## config.mk

```make
export PLATFORM = asap7
export DESIGN_NAME = lcd12864_bus_ctrl_flat
export DESIGN_NICKNAME = d
export VERILOG_FILES = /design/src/rtl/lcd12864_bus_ctrl_pkg.sv /design/src/rtl/lcd12864_bus_ctrl_if.sv /design/src/rtl/lcd12864_strobe.sv /design/src/rtl/lcd12864_bus_ctrl.sv /design/src/flat_wrapper.sv
export SDC_FILE = /design/constraint.sdc
export NUM_CORES = 1
export LEC_CHECK = 0
export ABC_AREA = 1
export ABC_CLOCK_PERIOD_IN_PS = 265
export BUFFER_PORTS_ARGS = -buffer_cell BUFx2_ASAP7_75t_R
export CAP_MARGIN = 15
export CORE_ASPECT_RATIO = 1.1
export CORE_UTILIZATION = 53
export CORNER = TC
export DETAILED_ROUTE_END_ITERATION = 8
export GPL_TIMING_DRIVEN = 0
export PLACE_DENSITY = 0.81
export SLEW_MARGIN = 15
export SYNTH_ARGS = -nofsm -noshare
export SYNTH_HDL_FRONTEND = slang
export SYNTH_SLANG_ARGS = --single-unit
```

## constraint.sdc

```tcl
# times in ps, capacitances in fF
create_clock -name csi_clk -period 265 [get_ports csi_clk]
set_input_delay 0 -clock csi_clk [delete_from_list [all_inputs] [get_ports csi_clk]]
set_output_delay 0 -clock csi_clk [all_outputs]
set_load 1 [all_outputs]
```

## src/rtl/lcd12864_bus_ctrl_pkg.sv

```systemverilog
// Shared types and constants for the LCD12864 (ST7920) parallel bus sequencer.
package lcd12864_pkg;

  typedef enum logic [2:0] {
    ST_IDLE,
    ST_SETUP,
    ST_STROBE,
    ST_HOLD,
    ST_P_SETUP,
    ST_P_STROBE,
    ST_P_HOLD,
    ST_WAIT
  } state_e;

  typedef enum logic [1:0] {
    PH_IDLE,
    PH_AS,
    PH_PW,
    PH_H
  } strb_phase_e;

  localparam int   BF_BIT   = 7;
  localparam logic RS_INSTR = 1'b0;
  localparam logic RS_DATA  = 1'b1;
  localparam logic RW_WRITE = 1'b0;
  localparam logic RW_READ  = 1'b1;

  localparam logic [7:0] CLEAR          = 8'h01;
  localparam logic [7:0] FUNC_SET_BASIC = 8'h30;
  localparam logic [7:0] DISP_ON        = 8'h0C;

  // Bits needed to hold 0..maxv.
  function automatic int cnt_w(input int maxv);
    return (maxv < 1) ? 1 : $clog2(maxv + 1);
  endfunction

endpackage

```

## src/rtl/lcd12864_bus_ctrl_if.sv

```systemverilog
// Command/response handshake plus LCD pad signals of the bus sequencer.
interface lcd12864_bus_ctrl_if;
  logic       cmd_valid;
  logic       cmd_ready;
  logic       cmd_rs;
  logic       cmd_rw;
  logic [7:0] cmd_data;
  logic       rsp_valid;
  logic [7:0] rsp_data;
  logic       busy;
  logic       err_timeout;
  logic       lcd_e;
  logic       lcd_rw;
  logic       lcd_rs;
  logic [7:0] lcd_data_o;
  logic       lcd_data_oe;
  logic [7:0] lcd_data_i;

  // Host side: issues commands, sees responses and drives the pad input.
  modport master (
    output cmd_valid, cmd_rs, cmd_rw, cmd_data, lcd_data_i,
    input  cmd_ready, rsp_valid, rsp_data, busy, err_timeout,
    input  lcd_e, lcd_rw, lcd_rs, lcd_data_o, lcd_data_oe
  );

  // Controller side.
  modport slave (
    input  cmd_valid, cmd_rs, cmd_rw, cmd_data, lcd_data_i,
    output cmd_ready, rsp_valid, rsp_data, busy, err_timeout,
    output lcd_e, lcd_rw, lcd_rs, lcd_data_o, lcd_data_oe
  );
endinterface

```

## src/rtl/lcd12864_strobe.sv

```systemverilog
// One E-strobe bus cycle: address setup, E pulse, hold. Restartable on the
// last hold cycle so poll reads can follow each other without an idle gap.
module lcd12864_strobe
  import lcd12864_pkg::*;
#(
  parameter int T_AS = 2,
  parameter int T_PW = 25,
  parameter int T_H  = 2
) (
  input  logic clk_i,
  input  logic rst_i,
  input  logic start_i,
  output logic e_o,
  output logic phase_end_o,
  output logic sample_o,
  output logic done_o
);

  localparam int MAXT = (T_AS > T_PW) ? ((T_AS > T_H) ? T_AS : T_H)
                                      : ((T_PW > T_H) ? T_PW : T_H);
  localparam int CW = cnt_w(MAXT);
  localparam logic [CW-1:0] AS_LAST = CW'(T_AS - 1);
  localparam logic [CW-1:0] PW_LAST = CW'(T_PW - 1);
  localparam logic [CW-1:0] H_LAST  = CW'(T_H - 1);

  strb_phase_e   phase_q, phase_d;
  logic [CW-1:0] cnt_q, cnt_d;
  logic          last;

  // Phase sequencing and per-phase cycle counting.
  always_comb begin
    phase_d = phase_q;
    cnt_d   = cnt_q + 1'b1;
    last    = 1'b0;
    case (phase_q)
      PH_AS:   last = (cnt_q == AS_LAST);
      PH_PW:   last = (cnt_q == PW_LAST);
      PH_H:    last = (cnt_q == H_LAST);
      default: cnt_d = '0;
    endcase
    if (last) begin
      cnt_d = '0;
      case (phase_q)
        PH_AS:   phase_d = PH_PW;
        PH_PW:   phase_d = PH_H;
        default: phase_d = PH_IDLE;
      endcase
    end
    if (start_i && ((phase_q == PH_IDLE) || ((phase_q == PH_H) && last))) begin
      phase_d = PH_AS;
      cnt_d   = '0;
    end
  end

  // Phase and counter registers.
  always_ff @(posedge clk_i) begin
    if (rst_i) begin
      phase_q <= PH_IDLE;
      cnt_q   <= '0;
    end else begin
      phase_q <= phase_d;
      cnt_q   <= cnt_d;
    end
  end

  assign e_o         = (phase_q == PH_PW);
  assign phase_end_o = last;
  assign sample_o    = last && (phase_q == PH_PW);
  assign done_o      = last && (phase_q == PH_H);

endmodule

```

## src/rtl/lcd12864_bus_ctrl.sv

```systemverilog
// Byte-level LCD12864 bus sequencer: one command per handshake, E timing,
// then either busy-flag polling or a fixed settle wait.
module lcd12864_bus_ctrl
  import lcd12864_pkg::*;
#(
  parameter int T_AS      = 2,
  parameter int T_PW      = 25,
  parameter int T_H       = 2,
  parameter int POLL_BUSY = 0,
  parameter int WAIT_CYC  = 4000,
  parameter int POLL_MAX  = 255
) (
  input logic           csi_clk,
  input logic           csi_reset,
  lcd12864_bus_ctrl_if.slave bus
);

  localparam int WCW = cnt_w(WAIT_CYC);
  localparam int PCW = cnt_w(POLL_MAX);
  localparam logic [WCW-1:0] WAIT_LAST = WCW'(WAIT_CYC - 1);
  localparam logic [PCW-1:0] POLL_LIM  = PCW'(POLL_MAX);

  state_e         state_q, state_d;
  logic           rs_q, rs_d, rw_q, rw_d, oe_q, oe_d;
  logic [7:0]     data_q, data_d;
  logic           rsp_valid_q, rsp_valid_d;
  logic [7:0]     rsp_data_q, rsp_data_d;
  logic           err_q, err_d, bf_q, bf_d;
  logic [PCW-1:0] poll_q, poll_d;
  logic [WCW-1:0] wait_q, wait_d;
  logic           strb_start, strb_e, strb_end, strb_sample, strb_done;
  logic           accept;

  lcd12864_strobe #(.T_AS(T_AS), .T_PW(T_PW), .T_H(T_H)) u_strobe (
    .clk_i      (csi_clk),
    .rst_i      (csi_reset),
    .start_i    (strb_start),
    .e_o        (strb_e),
    .phase_end_o(strb_end),
    .sample_o   (strb_sample),
    .done_o     (strb_done)
  );

  assign bus.cmd_ready = (state_q == ST_IDLE) && !csi_reset;
  assign accept        = bus.cmd_valid && bus.cmd_ready;

  // Next-state and bus-line decisions for the command/poll sequence.
  always_comb begin
    state_d     = state_q;
    rs_d        = rs_q;
    rw_d        = rw_q;
    oe_d        = oe_q;
    data_d      = data_q;
    rsp_valid_d = 1'b0;
    rsp_data_d  = rsp_data_q;
    err_d       = err_q;
    bf_d        = bf_q;
    poll_d      = poll_q;
    wait_d      = wait_q;
    strb_start  = 1'b0;
    case (state_q)
      ST_IDLE: begin
        if (accept) begin
          rs_d       = bus.cmd_rs;
          rw_d       = bus.cmd_rw;
          data_d     = bus.cmd_data;
          oe_d       = ~bus.cmd_rw;
          poll_d     = '0;
          strb_start = 1'b1;
          state_d    = ST_SETUP;
        end
      end
      ST_SETUP:  if (strb_end) state_d = ST_STROBE;
      ST_STROBE: begin
        if (strb_sample) begin
          state_d = ST_HOLD;
          if (rw_q == RW_READ) begin
            rsp_data_d  = bus.lcd_data_i;
            rsp_valid_d = 1'b1;
          end
        end
      end
      ST_HOLD: begin
        if (strb_done) begin
          // Hold time has elapsed, so the pad can be released here.
          rw_d = RW_READ;
          oe_d = 1'b0;
          if (POLL_BUSY != 0) begin
            rs_d       = RS_INSTR;
            strb_start = 1'b1;
            state_d    = ST_P_SETUP;
          end else begin
            wait_d  = '0;
            state_d = ST_WAIT;
          end
        end
      end
      ST_P_SETUP:  if (strb_end) state_d = ST_P_STROBE;
      ST_P_STROBE: begin
        if (strb_sample) begin
          bf_d    = bus.lcd_data_i[BF_BIT];
          state_d = ST_P_HOLD;
        end
      end
      ST_P_HOLD: begin
        if (strb_done) begin
          if (!bf_q) begin
            state_d = ST_IDLE;
          end else if (poll_q < POLL_LIM) begin
            poll_d     = poll_q + 1'b1;
            strb_start = 1'b1;
            state_d    = ST_P_SETUP;
          end else begin
            err_d   = 1'b1;
            state_d = ST_IDLE;
          end
        end
      end
      ST_WAIT: begin
        if (wait_q == WAIT_LAST) state_d = ST_IDLE;
        else                     wait_d  = wait_q + 1'b1;
      end
      default: state_d = ST_IDLE;
    endcase
  end

  // State, bus-line and response registers.
  always_ff @(posedge csi_clk) begin
    if (csi_reset) begin
      state_q     <= ST_IDLE;
      rs_q        <= 1'b0;
      rw_q        <= 1'b1;
      oe_q        <= 1'b0;
      data_q      <= '0;
      rsp_valid_q <= 1'b0;
      rsp_data_q  <= '0;
      err_q       <= 1'b0;
      bf_q        <= 1'b0;
      poll_q      <= '0;
      wait_q      <= '0;
    end else begin
      state_q     <= state_d;
      rs_q        <= rs_d;
      rw_q        <= rw_d;
      oe_q        <= oe_d;
      data_q      <= data_d;
      rsp_valid_q <= rsp_valid_d;
      rsp_data_q  <= rsp_data_d;
      err_q       <= err_d;
      bf_q        <= bf_d;
      poll_q      <= poll_d;
      wait_q      <= wait_d;
    end
  end

  assign bus.rsp_valid   = rsp_valid_q;
  assign bus.rsp_data    = rsp_data_q;
  assign bus.busy        = (state_q != ST_IDLE);
  assign bus.err_timeout = err_q;
  assign bus.lcd_e       = strb_e;
  assign bus.lcd_rw      = rw_q;
  assign bus.lcd_rs      = rs_q;
  assign bus.lcd_data_o  = data_q;
  assign bus.lcd_data_oe = oe_q;

endmodule

```

## src/flat_wrapper.sv

```systemverilog
// flat-port wrapper written by rule: the top's interface ports become plain ports
module lcd12864_bus_ctrl_flat import lcd12864_pkg::*;
#(
  parameter int T_AS      = 2,
  parameter int T_PW      = 25,
  parameter int T_H       = 2,
  parameter int POLL_BUSY = 0,
  parameter int WAIT_CYC  = 4000,
  parameter int POLL_MAX  = 255
)
  (csi_clk, csi_reset, bus_cmd_valid, bus_cmd_rs, bus_cmd_rw, bus_cmd_data, bus_lcd_data_i, bus_cmd_ready, bus_rsp_valid, bus_rsp_data, bus_busy, bus_err_timeout, bus_lcd_e, bus_lcd_rw, bus_lcd_rs, bus_lcd_data_o, bus_lcd_data_oe);
  lcd12864_bus_ctrl_if bus_i ();
  input logic csi_clk;
  input logic csi_reset;
  input wire logic [$bits(bus_i.cmd_valid)-1:0] bus_cmd_valid;
  input wire logic [$bits(bus_i.cmd_rs)-1:0] bus_cmd_rs;
  input wire logic [$bits(bus_i.cmd_rw)-1:0] bus_cmd_rw;
  input wire logic [$bits(bus_i.cmd_data)-1:0] bus_cmd_data;
  input wire logic [$bits(bus_i.lcd_data_i)-1:0] bus_lcd_data_i;
  output wire logic [$bits(bus_i.cmd_ready)-1:0] bus_cmd_ready;
  output wire logic [$bits(bus_i.rsp_valid)-1:0] bus_rsp_valid;
  output wire logic [$bits(bus_i.rsp_data)-1:0] bus_rsp_data;
  output wire logic [$bits(bus_i.busy)-1:0] bus_busy;
  output wire logic [$bits(bus_i.err_timeout)-1:0] bus_err_timeout;
  output wire logic [$bits(bus_i.lcd_e)-1:0] bus_lcd_e;
  output wire logic [$bits(bus_i.lcd_rw)-1:0] bus_lcd_rw;
  output wire logic [$bits(bus_i.lcd_rs)-1:0] bus_lcd_rs;
  output wire logic [$bits(bus_i.lcd_data_o)-1:0] bus_lcd_data_o;
  output wire logic [$bits(bus_i.lcd_data_oe)-1:0] bus_lcd_data_oe;
  assign bus_i.cmd_valid = bus_cmd_valid;
  assign bus_i.cmd_rs = bus_cmd_rs;
  assign bus_i.cmd_rw = bus_cmd_rw;
  assign bus_i.cmd_data = bus_cmd_data;
  assign bus_i.lcd_data_i = bus_lcd_data_i;
  assign bus_cmd_ready = bus_i.cmd_ready;
  assign bus_rsp_valid = bus_i.rsp_valid;
  assign bus_rsp_data = bus_i.rsp_data;
  assign bus_busy = bus_i.busy;
  assign bus_err_timeout = bus_i.err_timeout;
  assign bus_lcd_e = bus_i.lcd_e;
  assign bus_lcd_rw = bus_i.lcd_rw;
  assign bus_lcd_rs = bus_i.lcd_rs;
  assign bus_lcd_data_o = bus_i.lcd_data_o;
  assign bus_lcd_data_oe = bus_i.lcd_data_oe;
  lcd12864_bus_ctrl #(.T_AS(T_AS), .T_PW(T_PW), .T_H(T_H), .POLL_BUSY(POLL_BUSY), .WAIT_CYC(WAIT_CYC), .POLL_MAX(POLL_MAX)) u_core (.csi_clk(csi_clk), .csi_reset(csi_reset), .bus(bus_i));
endmodule
```

==> results of run 1 <==
==> Yosys cell counts <==
cell type,n
XOR2x2,6
BUFx2,7
OA211x2,10
AND2x2,11
AO21x2,1
INVx3,2
AOI211x1,1
BUFx6f,2
AND3x2,1
INVx1,61
NAND3x1,8
INVx4,1
OR3x1,13
AND4x1,1
BUFx12f,1
AO21x1,26
XNOR2x2,1
INVx2,2
NOR3x2,1
BUFx3,1
OA21x2,11
NAND2x2,3
NOR2x2,9
DFFHQNx1,52
AOI21x1,29
OR4x1,3
AND2x4,3
NAND2x1,33
AND3x1,22
OR2x2,2
NAND3x2,1
NOR2x1,28
OAI21x1,12
==> power by group through the flow <==
stage | sequential, mW | combinational [mW] | clock, mW
detailed placement | 0.280 | 0.193 | 0
floorplan | 0.278 | 0.159 | 0
global route | 0.265 | 0.255 | 0.104
finish | 0.264 | 0.246 | 0.0973
global placement | 0.280 | 0.192 | 0
CTS | 0.264 | 0.236 | 0.0973
==> area by class of cell <==
cell class,instances,area share
multi-input cells,237,0.452
inverters,66,0.0547
flip-flops and latches,52,0.262
clock buffers,5,0.00628
repair buffers,119,0.165
plain buffers,11,0.0223
clock inverters,2,0.00251
well taps,70,0.0351
==> state kept, by name (all words and copies together), names as in the netlist, 2 cells and up <==
name                     cells
u_core.bus.lcd_data_o        8
u_core.state_q               3
u_core.u_strobe.phase_q      2
u_core.poll_q                8
u_core.u_strobe.cnt_q        5
u_core.wait_q               12
u_core.bus.rsp_data          8
==> cells in the final DEF, fill, tap and decap left out, types with 8 or more instances in the layout <==
cell | synthesis | layout
AND2x2 | 11 | 11
AND3x1 | 22 | 19
AO21x1 | 26 | 26
AOI21x1 | 29 | 29
BUFx2 | 7 | 97
BUFx3 | 1 | 27
BUFx6f | 2 | 8
DFFHQNx1 | 52 | 50
INVx1 | 61 | 56
NAND2x1 | 33 | 18
NAND2x2 | 3 | 18
NOR2x1 | 28 | 24
NOR2x2 | 9 | 14
OA211x2 | 10 | 10
OA21x2 | 11 | 11
OAI21x1 | 12 | 12
OR3x1 | 13 | 13
==> what timing repair did <==
| item | 4_1_cts | 5_1_grt |
|---|---|---|
| resized for setup | 16 | 15 |
| endpoints found under the hold margin | 33 | 0 |
| cloned | 1 | 2 |
| setup buffers | 24 | 7 |
| hold buffers | 43 | 0 |
| pin swaps | 15 | 24 |
| endpoints found under the setup margin | 39 | 39 |
==> worst max-delay path, stage by stage, from the launching register on <==
cell and delay (ps):
DFFHQNx2 82, INVx3 15, NOR2x2 12, AOI21x1 32
NOR3x2 35, AO21x2 42, BUFx12f 23, AO21x1 25
NOR2x2 11
==> routing by layer <==
metal / track usage / vias up / wire length, µm
M2: 0.181 / 1827 / 312
M5: 0.0322 / 0 / 39
M6: 0 / 0 / 0
M3: 0.208 / 152 / 506
M7: 0 / - / 0
M4: 0.0210 / 51 / 53
M1: - / 1423 / -
==> worst min path at each step <==
stage                                     endpoint
after floorplan           u_core.bus.lcd_data_o[0]
after global placement    u_core.bus.lcd_data_o[6]
after detailed placement  u_core.bus.lcd_data_o[5]
after CTS                   u_core.bus.rsp_data[4]
after global routing        u_core.bus.rsp_data[5]
final                       u_core.bus.rsp_data[0]
==> cell families (layout without fill, tap and decap cells) <==
logic type	count (synthesis)	after routing	synth area share
xor gates and xnor gates	7	7	0.0254
DFF	52	52	0.343
AOI/OAI and AO/OA	90	90	0.218
buffers and inverters	77	203	0.0944
and+or+nand+nor	139	140	0.319
==> reports/results.ini, run 1 <==
[synthesis]
synth_cell_types = 33
syn_avg_cell_area_um2 = 0.121
syn_inst = 365
yosysWarningCount = 1
yosysTopAreaCellShare = 0.343
ys_seq_area_frac = 0.343
yosys.area.top_type = DFFHQNx1
synth_area_um2 = 44.2
synth.area.top_cells = DFFHQNx1 34%, AOI21x1 7.7%, NAND2x1 6.5%
synthesis.nets = 386
synth-seq-cells = 52

[sta]
clock.fmax_mhz = 3440
fin_crit_sh = 1.10
finalHoldViolCount = 0
timing.final.crit_period_ps = 291
maxSlewViolCount = 0
setup_viol = 34
worst_hold_slack_ps = 2.92
rsz0062_at_grt = true
max_slew_margin = 0.737
worstMarginPinSlew_ps = 84.1
setup_slack_ps = -26.1
tns_ps = -537
clock_skew_ps = 6.49

[route]
post-route-drc-count = 0
routed_wl_um = 912
drt_iter0_markers = 47
firstDrtPassIters = 3
via_per_inst = 6.14
num_vias = 3453
wl_per_cell_um = 1.62
drtAntennaViolNets = 0

[status]
status = finished with violations
violations = setup timing

[cells_and_area]
drive_gt1_frac = 0.474
fin_util = 0.711
num_antenna_cells = 0
final_cells = 562
seq_area_um2 = 15.2
multi_input_area_um2 = 26.3
synthToLayoutAreaGrowth_pct = 31.5
fin_nets = 513
fin_area_um2 = 58.1
fillCellCount = 366

[run]
maxCapViolCount = 0

[critical_path]
timing.rr.start = u_core.u_strobe.phase_q[0]
critPathLaunch = u_core.u_strobe.phase_q[0]
critical_path_class = reg2reg
timing.rr.end = u_core.wait_q[1]
arrival_ps = 340
cp-endpoint = u_core.wait_q[1]
start_kind = register
crit_fanout = 7
r2r_slack_ps = -26
crit_path_end_kind = register
worstRegToRegCells = 8
worstPathRequired_ps = 314

[global_route]
grt_use_total = 0.0919
overflow = 0
grt_first_pass_wirelength_mm = 1.47
grt_pass1_vias = 3469
grt_max_degree = 16

[pwr]
p_sw_frac = 0.367
total_power_uw = 608
pwr-share-comb = 0.405
power.leakage_nw = 58.8
power_density_nw_per_um2 = 10500
p_int_uw = 385
seq_power_share = 0.435
clkPwrFrac = 0.160
peakVddDrop_uv = 3380
p_switching_uw = 223

[min_path]
hold_path_startpoint = bus_lcd_data_i[0]
hold_path_class = in2reg
hold_path_depth = 4

[floorplan]
fp.dieArea_um2 = 124
rows = 35
num_io_pins = 45
core_region_area_um2 = 81.6
fp.dieW_um = 10.7
start_util = 0.541
die_h_um = 11.6

[clock_network]
cts_buffer_depth = 2
cts.sinks = 52
clk-insertion-delay-late_ps = 60
htree_levels = 2
cts_tree = done
cts.clk_slew.worst_paths_ps = 48
root_buffer = BUFx2
cts_buffers = 5

[placement]
place.gp.congestion = 0.513
dp_cells = 479
place_hpwl_um = 592
place_ws_ps = -37.2
post_dp_cell_area_um2 = 50.1
portBuffers = 44

No activity file was read; power rests on OpenSTA's default activity.
==> inputs of run 2 (changes only) <==
--- a/config.mk
+++ b/config.mk
@@ -13,8 +13,9 @@
 export CORE_UTILIZATION = 53
 export CORNER = TC
 export DETAILED_ROUTE_END_ITERATION = 8
+export GPL_ROUTABILITY_DRIVEN = 0
 export GPL_TIMING_DRIVEN = 0
-export PLACE_DENSITY = 0.81
+export PLACE_DENSITY_LB_ADDON = 0.3
 export SLEW_MARGIN = 15
 export SYNTH_ARGS = -nofsm -noshare
 export SYNTH_HDL_FRONTEND = slang
==> run 2 against run 1 <==
The run still ends with setup timing unresolved. Combinational power is 8.1% higher. Global-route usage grew 0.17 points. Largest cell class unchanged. Highest routed layer unchanged. Critical path depth rose by 2. Sequential cell count is the same. Largest power group is now combinational logic.
==> reports/results.ini, run 2 (synthesized netlist as in run 1, its figures left out) <==
[placement]
post_dp_cell_area_um2 = 50.1
place_hpwl_um = 582
portBuffers = 44

[clock_network]
clk-insertion-delay-late_ps = 62
root_buffer = BUFx2
cts_tree = done
htree_levels = 2
cts.clk_slew.worst_paths_ps = 54
cts.sinks = 52
cts_buffers = 5
cts_buffer_depth = 2

[pwr]
seq_power_share = 0.384
power_density_nw_per_um2 = 11300
peakVddDrop_uv = 3760
pwr-share-comb = 0.387
p_sw_frac = 0.345
power.leakage_nw = 63.3
total_power_uw = 688
p_switching_uw = 237
p_int_uw = 451
clkPwrFrac = 0.229

[global_route]
grt_max_degree = 18
m2_usage = 0.197
grt_pass1_vias = 3446
grtUsagem3 = 0.198
overflow = 0
grt_use_total = 0.0936
grt-busiest-layer = M3
grt_use_m4 = 0.0303
grt_first_pass_wirelength_mm = 1.51

[floorplan]
fp.dieW_um = 10.7
die_h_um = 11.6
core_region_area_um2 = 81.6
fp.dieArea_um2 = 124
rows = 35
num_io_pins = 45
start_util = 0.541

[sta]
timing.final.crit_period_ps = 291
rsz0062_at_grt = true
clock_skew_ps = 7.87
maxSlewViolCount = 0
max_slew_margin = 0.711
tns_ps = -558
finalHoldViolCount = 0
setup_slack_ps = -26.4
setup_viol = 39
clock.fmax_mhz = 3430
fin_crit_sh = 1.10
worstMarginPinSlew_ps = 92.6

[cells_and_area]
fin_area_um2 = 60.8
fillCellCount = 348
mostFrequentLayoutCells = 111 x BUFx2, 54 x INVx1, 49 x DFFHQNx1
num_antenna_cells = 0
drive_gt1_frac = 0.496
layout_commonest_cell = BUFx2
largest_register = u_core.wait_q
fin_nets = 538
synthToLayoutAreaGrowth_pct = 37.6
largest_reg_flops = 12

[route]
firstDrtPassIters = 4
via_per_inst = 6.06
post-route-drc-count = 0
wl_per_cell_um = 1.64
drtAntennaViolNets = 0
num_vias = 3565
drt_iter0_markers = 45
routed_wl_um = 967

[critical_path]
worstPathRequired_ps = 316
critical_path_class = reg2reg
crit_fanout = 8
crit_path_end_kind = register
start_kind = register
arrival_ps = 343

[status]
violations = setup timing
status = finished with violations

[min_path]
hold_path_class = in2reg

[run]
maxCapViolCount = 0

[run 2: cell types whose count changed in the layout (fill, tap and decap cells not counted), moves of 2 or more]
cell     before  now
NAND2x2      18   14
INVx3         6    3
INVx1        56   54
NAND2x1      18   22
AND3x4        0    2
AND3x2        4    2
BUFx2        97  111
INVx2         5    7
BUFx3        27   38
[run 2: path summary, 6_finish.rpt]
path	cells after the start	slack (ps)	start	endpoint
setup / recovery	10	-26	u_core.u_strobe.phase_q[1]	u_core.wait_q[2]
setup reg to reg	10	-26	u_core.u_strobe.phase_q[1]	u_core.wait_q[2]
hold / removal	4	2	bus_lcd_data_i[2]	u_core.bus.rsp_data[2]
hold reg to reg	3	63	u_core.bus.lcd_data_oe	u_core.bus.lcd_data_oe
[run 2: metrics by stage]
stage	setup WS, ps	hold WS [ps]	util	instances
final	-26.4	2.36	0.744	588
after floorplan	-16.9	8.20	-	365
after detailed placement	-36.1	25.2	0.613	479
after CTS	-27.9	0.344	0.711	565
after global routing	-32.5	0.839	0.744	588
after global placement	-34.3	24.9	0.613	479
[run 2: repair_timing]
| item | 4_1_cts | 5_1_grt |
|---|---|---|
| setup buffers | 24 | 19 |
| hold buffers | 54 | 3 |
| endpoints found under the setup margin | 38 | 49 |
| resized for setup | 15 | 14 |
| cloned | 0 | 1 |
| pin swaps | 18 | 11 |
| hold endpoints to repair | 37 | 3 |
[run 2: final cells by class]
class	instances	area (µm²)	share of cell area
multi-input cells	237	26.1	0.429
plain buffers	11	1.36	0.0223
inverters	66	3.24	0.0533
clock inverters	1	0.321	0.00528
clock buffers	7	1.01	0.0166
well taps	70	2.04	0.0336
repair buffers	144	11.5	0.190
flip-flops and latches	52	15.2	0.250
[run 2: power by group through the flow]
stage,registers [mW],logic (mW),clock network [mW]
after CTS,0.264,0.250,0.158
after global placement,0.280,0.192,0
final,0.264,0.266,0.158
after global routing,0.265,0.276,0.164
after detailed placement,0.280,0.194,0
after floorplan,0.278,0.159,0
[run 2: critical path: stages (launching register included)]
cell	delay [ps]
DFFHQNx2	79
INVx1	21
AOI21x1	17
NOR2x1	16
NOR2x1	23
NAND3x2	28
OA21x2	28
BUFx6f	22
NOR2x2	16
NOR2x2	11
AND2x4	18
[run 2: layer usage]
layer  wire length [µm]  vias to the layer above
M2                  327                     1875
M3                  529                      185
M7                    0                        -
M4                   84                       29
M1                    -                     1476
M5                   26                        0
M6                    0                        0
==> inputs of run 3 (changes only) <==
--- a/config.mk
+++ b/config.mk
@@ -5,12 +5,12 @@
 export SDC_FILE = /design/constraint.sdc
 export NUM_CORES = 1
 export LEC_CHECK = 0
-export ABC_AREA = 1
+export ABC_AREA = 0
 export ABC_CLOCK_PERIOD_IN_PS = 265
 export BUFFER_PORTS_ARGS = -buffer_cell BUFx2_ASAP7_75t_R
 export CAP_MARGIN = 15
 export CORE_ASPECT_RATIO = 1.1
-export CORE_UTILIZATION = 53
+export CORE_UTILIZATION = 51
 export CORNER = TC
 export DETAILED_ROUTE_END_ITERATION = 8
 export GPL_ROUTABILITY_DRIVEN = 0
==> run 3 against run 2 <==
The flow still finishes with violations (setup timing). Global-route usage up 0.18 points. Die area down 11%. Cell area down 12%. Non-clock buffer count up 9. Total power up 0.30%. Clock skew up 0.37 ps. Sequential share of layout area up 3.5 points. Utilization up 2.2 points. Clock-buffer cell count down 2. Synthesized area down 17%. Worst hold slack worse by 0.11 ps. Critical endpoint is now u_core.poll_q[3].
==> reports/results.ini, run 3 <==
[cells_and_area]
fin_nets = 459
mostFrequentLayoutCells = 117 x BUFx2, 49 x DFFHQNx1, 33 x BUFx3
fin_area_um2 = 53.3
fin_util = 0.767
num_antenna_cells = 0
largest_reg_flops = 12
synthToLayoutAreaGrowth_pct = 45.7
drive_gt1_frac = 0.585
layout_commonest_cell = BUFx2
largest_register = u_core.wait_q
fillCellCount = 267

[route]
drt_iter0_markers = 61
routed_wl_um = 861
drtAntennaViolNets = 0
wl_per_cell_um = 1.71
via_per_inst = 6.51
num_vias = 3275
firstDrtPassIters = 4
post-route-drc-count = 0

[synthesis]
synth_cell_types = 33
synth.area.top_cells = DFFHQNx1 41%, OA211x2 7.6%, OAI21x1 5.1%
yosys.area.top_type = DFFHQNx1
yosysWarningCount = 1
yosys-top-cells-count = 52 x DFFHQNx1, 34 x INVx1, 24 x OA211x2
syn_inst = 279
yosysTopAreaCellShare = 0.414
yosys_most_used_dff = DFFHQNx1
synthArstFlopShare = 0
synthesis.nets = 300
syn_avg_cell_area_um2 = 0.131
synth_area_um2 = 36.6
synth-seq-cells = 52
ys_seq_area_frac = 0.414
synth.most_common_cell = DFFHQNx1

[status]
status = finished with violations
violations = setup timing

[global_route]
overflow = 0
grt_first_pass_wirelength_mm = 1.38
grt_max_degree = 19
grt_use_total = 0.0954
grt_pass1_vias = 3100

[pwr]
p_sw_frac = 0.333
total_power_uw = 690
seq_power_share = 0.423
clkPwrFrac = 0.163
peakVddDrop_uv = 3520
pwr-share-comb = 0.415
power_density_nw_per_um2 = 13000
power.leakage_nw = 57.1
p_int_uw = 460
p_switching_uw = 230

[sta]
worst_hold_slack_ps = 2.25
worstMarginPinSlew_ps = 55.7
finalHoldViolCount = 0
timing.final.crit_period_ps = 296
clock.fmax_mhz = 3380
setup_slack_ps = -31.1
clock_skew_ps = 8.24
setup_viol = 39
max_slew_margin = 0.826
fin_crit_sh = 1.12
rsz0062_at_grt = true
maxSlewViolCount = 0

[critical_path]
worstPathRequired_ps = 315
cp-endpoint = u_core.poll_q[3]
r2r_slack_ps = -31
critPathLaunch = u_core.u_strobe.phase_q[0]
crit_path_end_kind = register
start_kind = register
timing.rr.end = u_core.poll_q[3]
crit_fanout = 8
critical_path_class = reg2reg
arrival_ps = 346
timing.rr.start = u_core.u_strobe.phase_q[0]
worstRegToRegCells = 7

[floorplan]
fp.dieW_um = 10.1
rows = 32
core_region_area_um2 = 69.5
die_h_um = 10.9
start_util = 0.526
num_io_pins = 45
fp.dieArea_um2 = 110

[clock_network]
clk-insertion-delay-late_ps = 63
root_buffer = BUFx2
cts_tree = done
cts.sinks = 52
cts_buffer_depth = 2
cts_buffers = 5
htree_levels = 2
cts.clk_slew.worst_paths_ps = 55

[placement]
place_hpwl_um = 461
post_dp_cell_area_um2 = 41.9
portBuffers = 43

[run]
maxCapViolCount = 0

[min_path]
hold_path_class = in2reg

## run 3: cell type report
class	instances	area, µm²	share of cell area
plain buffers	12	1.56	0.0293
clock buffers	5	0.365	0.00684
clock inverters	3	0.525	0.00985
inverters	37	1.71	0.0320
multi-input cells	178	19.7	0.370
flip-flops and latches	52	15.2	0.285
well taps	64	1.87	0.0350
repair buffers	152	12.3	0.232
## run 3: repair_timing
action	in CTS	in global routing
endpoints found under the hold margin	36	2
setup buffers	35	7
cloned	2	0
resized for setup	24	12
endpoints found under the setup margin	38	49
hold buffers	63	2
pin swaps	33	10
## run 3: per-stage QoR
| stage | instances | setup TNS [ps] | setup slack, ps |
|---|---|---|---|
| 3_3_place_gp | 386 | -1116 | -55.7 |
| 5_1_grt | 503 | -945 | -36.2 |
| 2_1_floorplan | 279 | -546 | -38.7 |
| 4_1_cts | 494 | -588 | -27.4 |
| 6_report | 503 | -704 | -31.1 |
| 3_5_place_dp | 386 | -1115 | -58.1 |
## run 3: cells by family (layout without fill, tap and decap cells)
logic type | after synthesis | count (layout) | share of synthesized area
flops | 52 | 52 | 0.414
buf+inv | 49 | 209 | 0.0745
simple gates | 92 | 92 | 0.235
compound gates | 77 | 77 | 0.237
xor+xnor | 9 | 9 | 0.0394
## run 3: per-layer routing
layer / global-route usage / routed length (µm)
M7: 0 / 0
M6: 0 / 0
M5: 0.0278 / 32
M4: 0.0207 / 78
M3: 0.208 / 470
M2: 0.202 / 279
## run 3: worst max-delay path, cell delays in order, from the launching register on
cell and delay (ps):
DFFHQNx2 79, NAND2x1 25, AND3x2 38, OAI21x1 21, BUFx6f 26, OR5x1 40, XOR2x2 34, AND2x2 19
## run 3: worst min-delay path by stage
stage,from,to,slack (ps),cells past startpoint
after detailed placement,csi_reset,u_core.bus.err_timeout,21,2
final,bus_cmd_data[5],u_core.bus.lcd_data_o[5],2,5
after CTS,bus_cmd_data[2],u_core.bus.lcd_data_o[2],0.2,5
after global routing,bus_cmd_data[5],u_core.bus.lcd_data_o[5],0.4,5
after floorplan,bus_cmd_data[0],u_core.bus.lcd_data_o[0],11,1
after global placement,csi_reset,u_core.wait_q[0],22,2
## run 3: power by group through the flow
| stage | logic (mW) | registers, mW | clock network [mW] |
|---|---|---|---|
| 2_1_floorplan | 0.160 | 0.303 | 0 |
| 3_3_place_gp | 0.203 | 0.305 | 0 |
| 3_5_place_dp | 0.204 | 0.305 | 0 |
| 4_1_cts | 0.267 | 0.290 | 0.112 |
| 5_1_grt | 0.298 | 0.293 | 0.118 |
| 6_report | 0.286 | 0.292 | 0.112 |
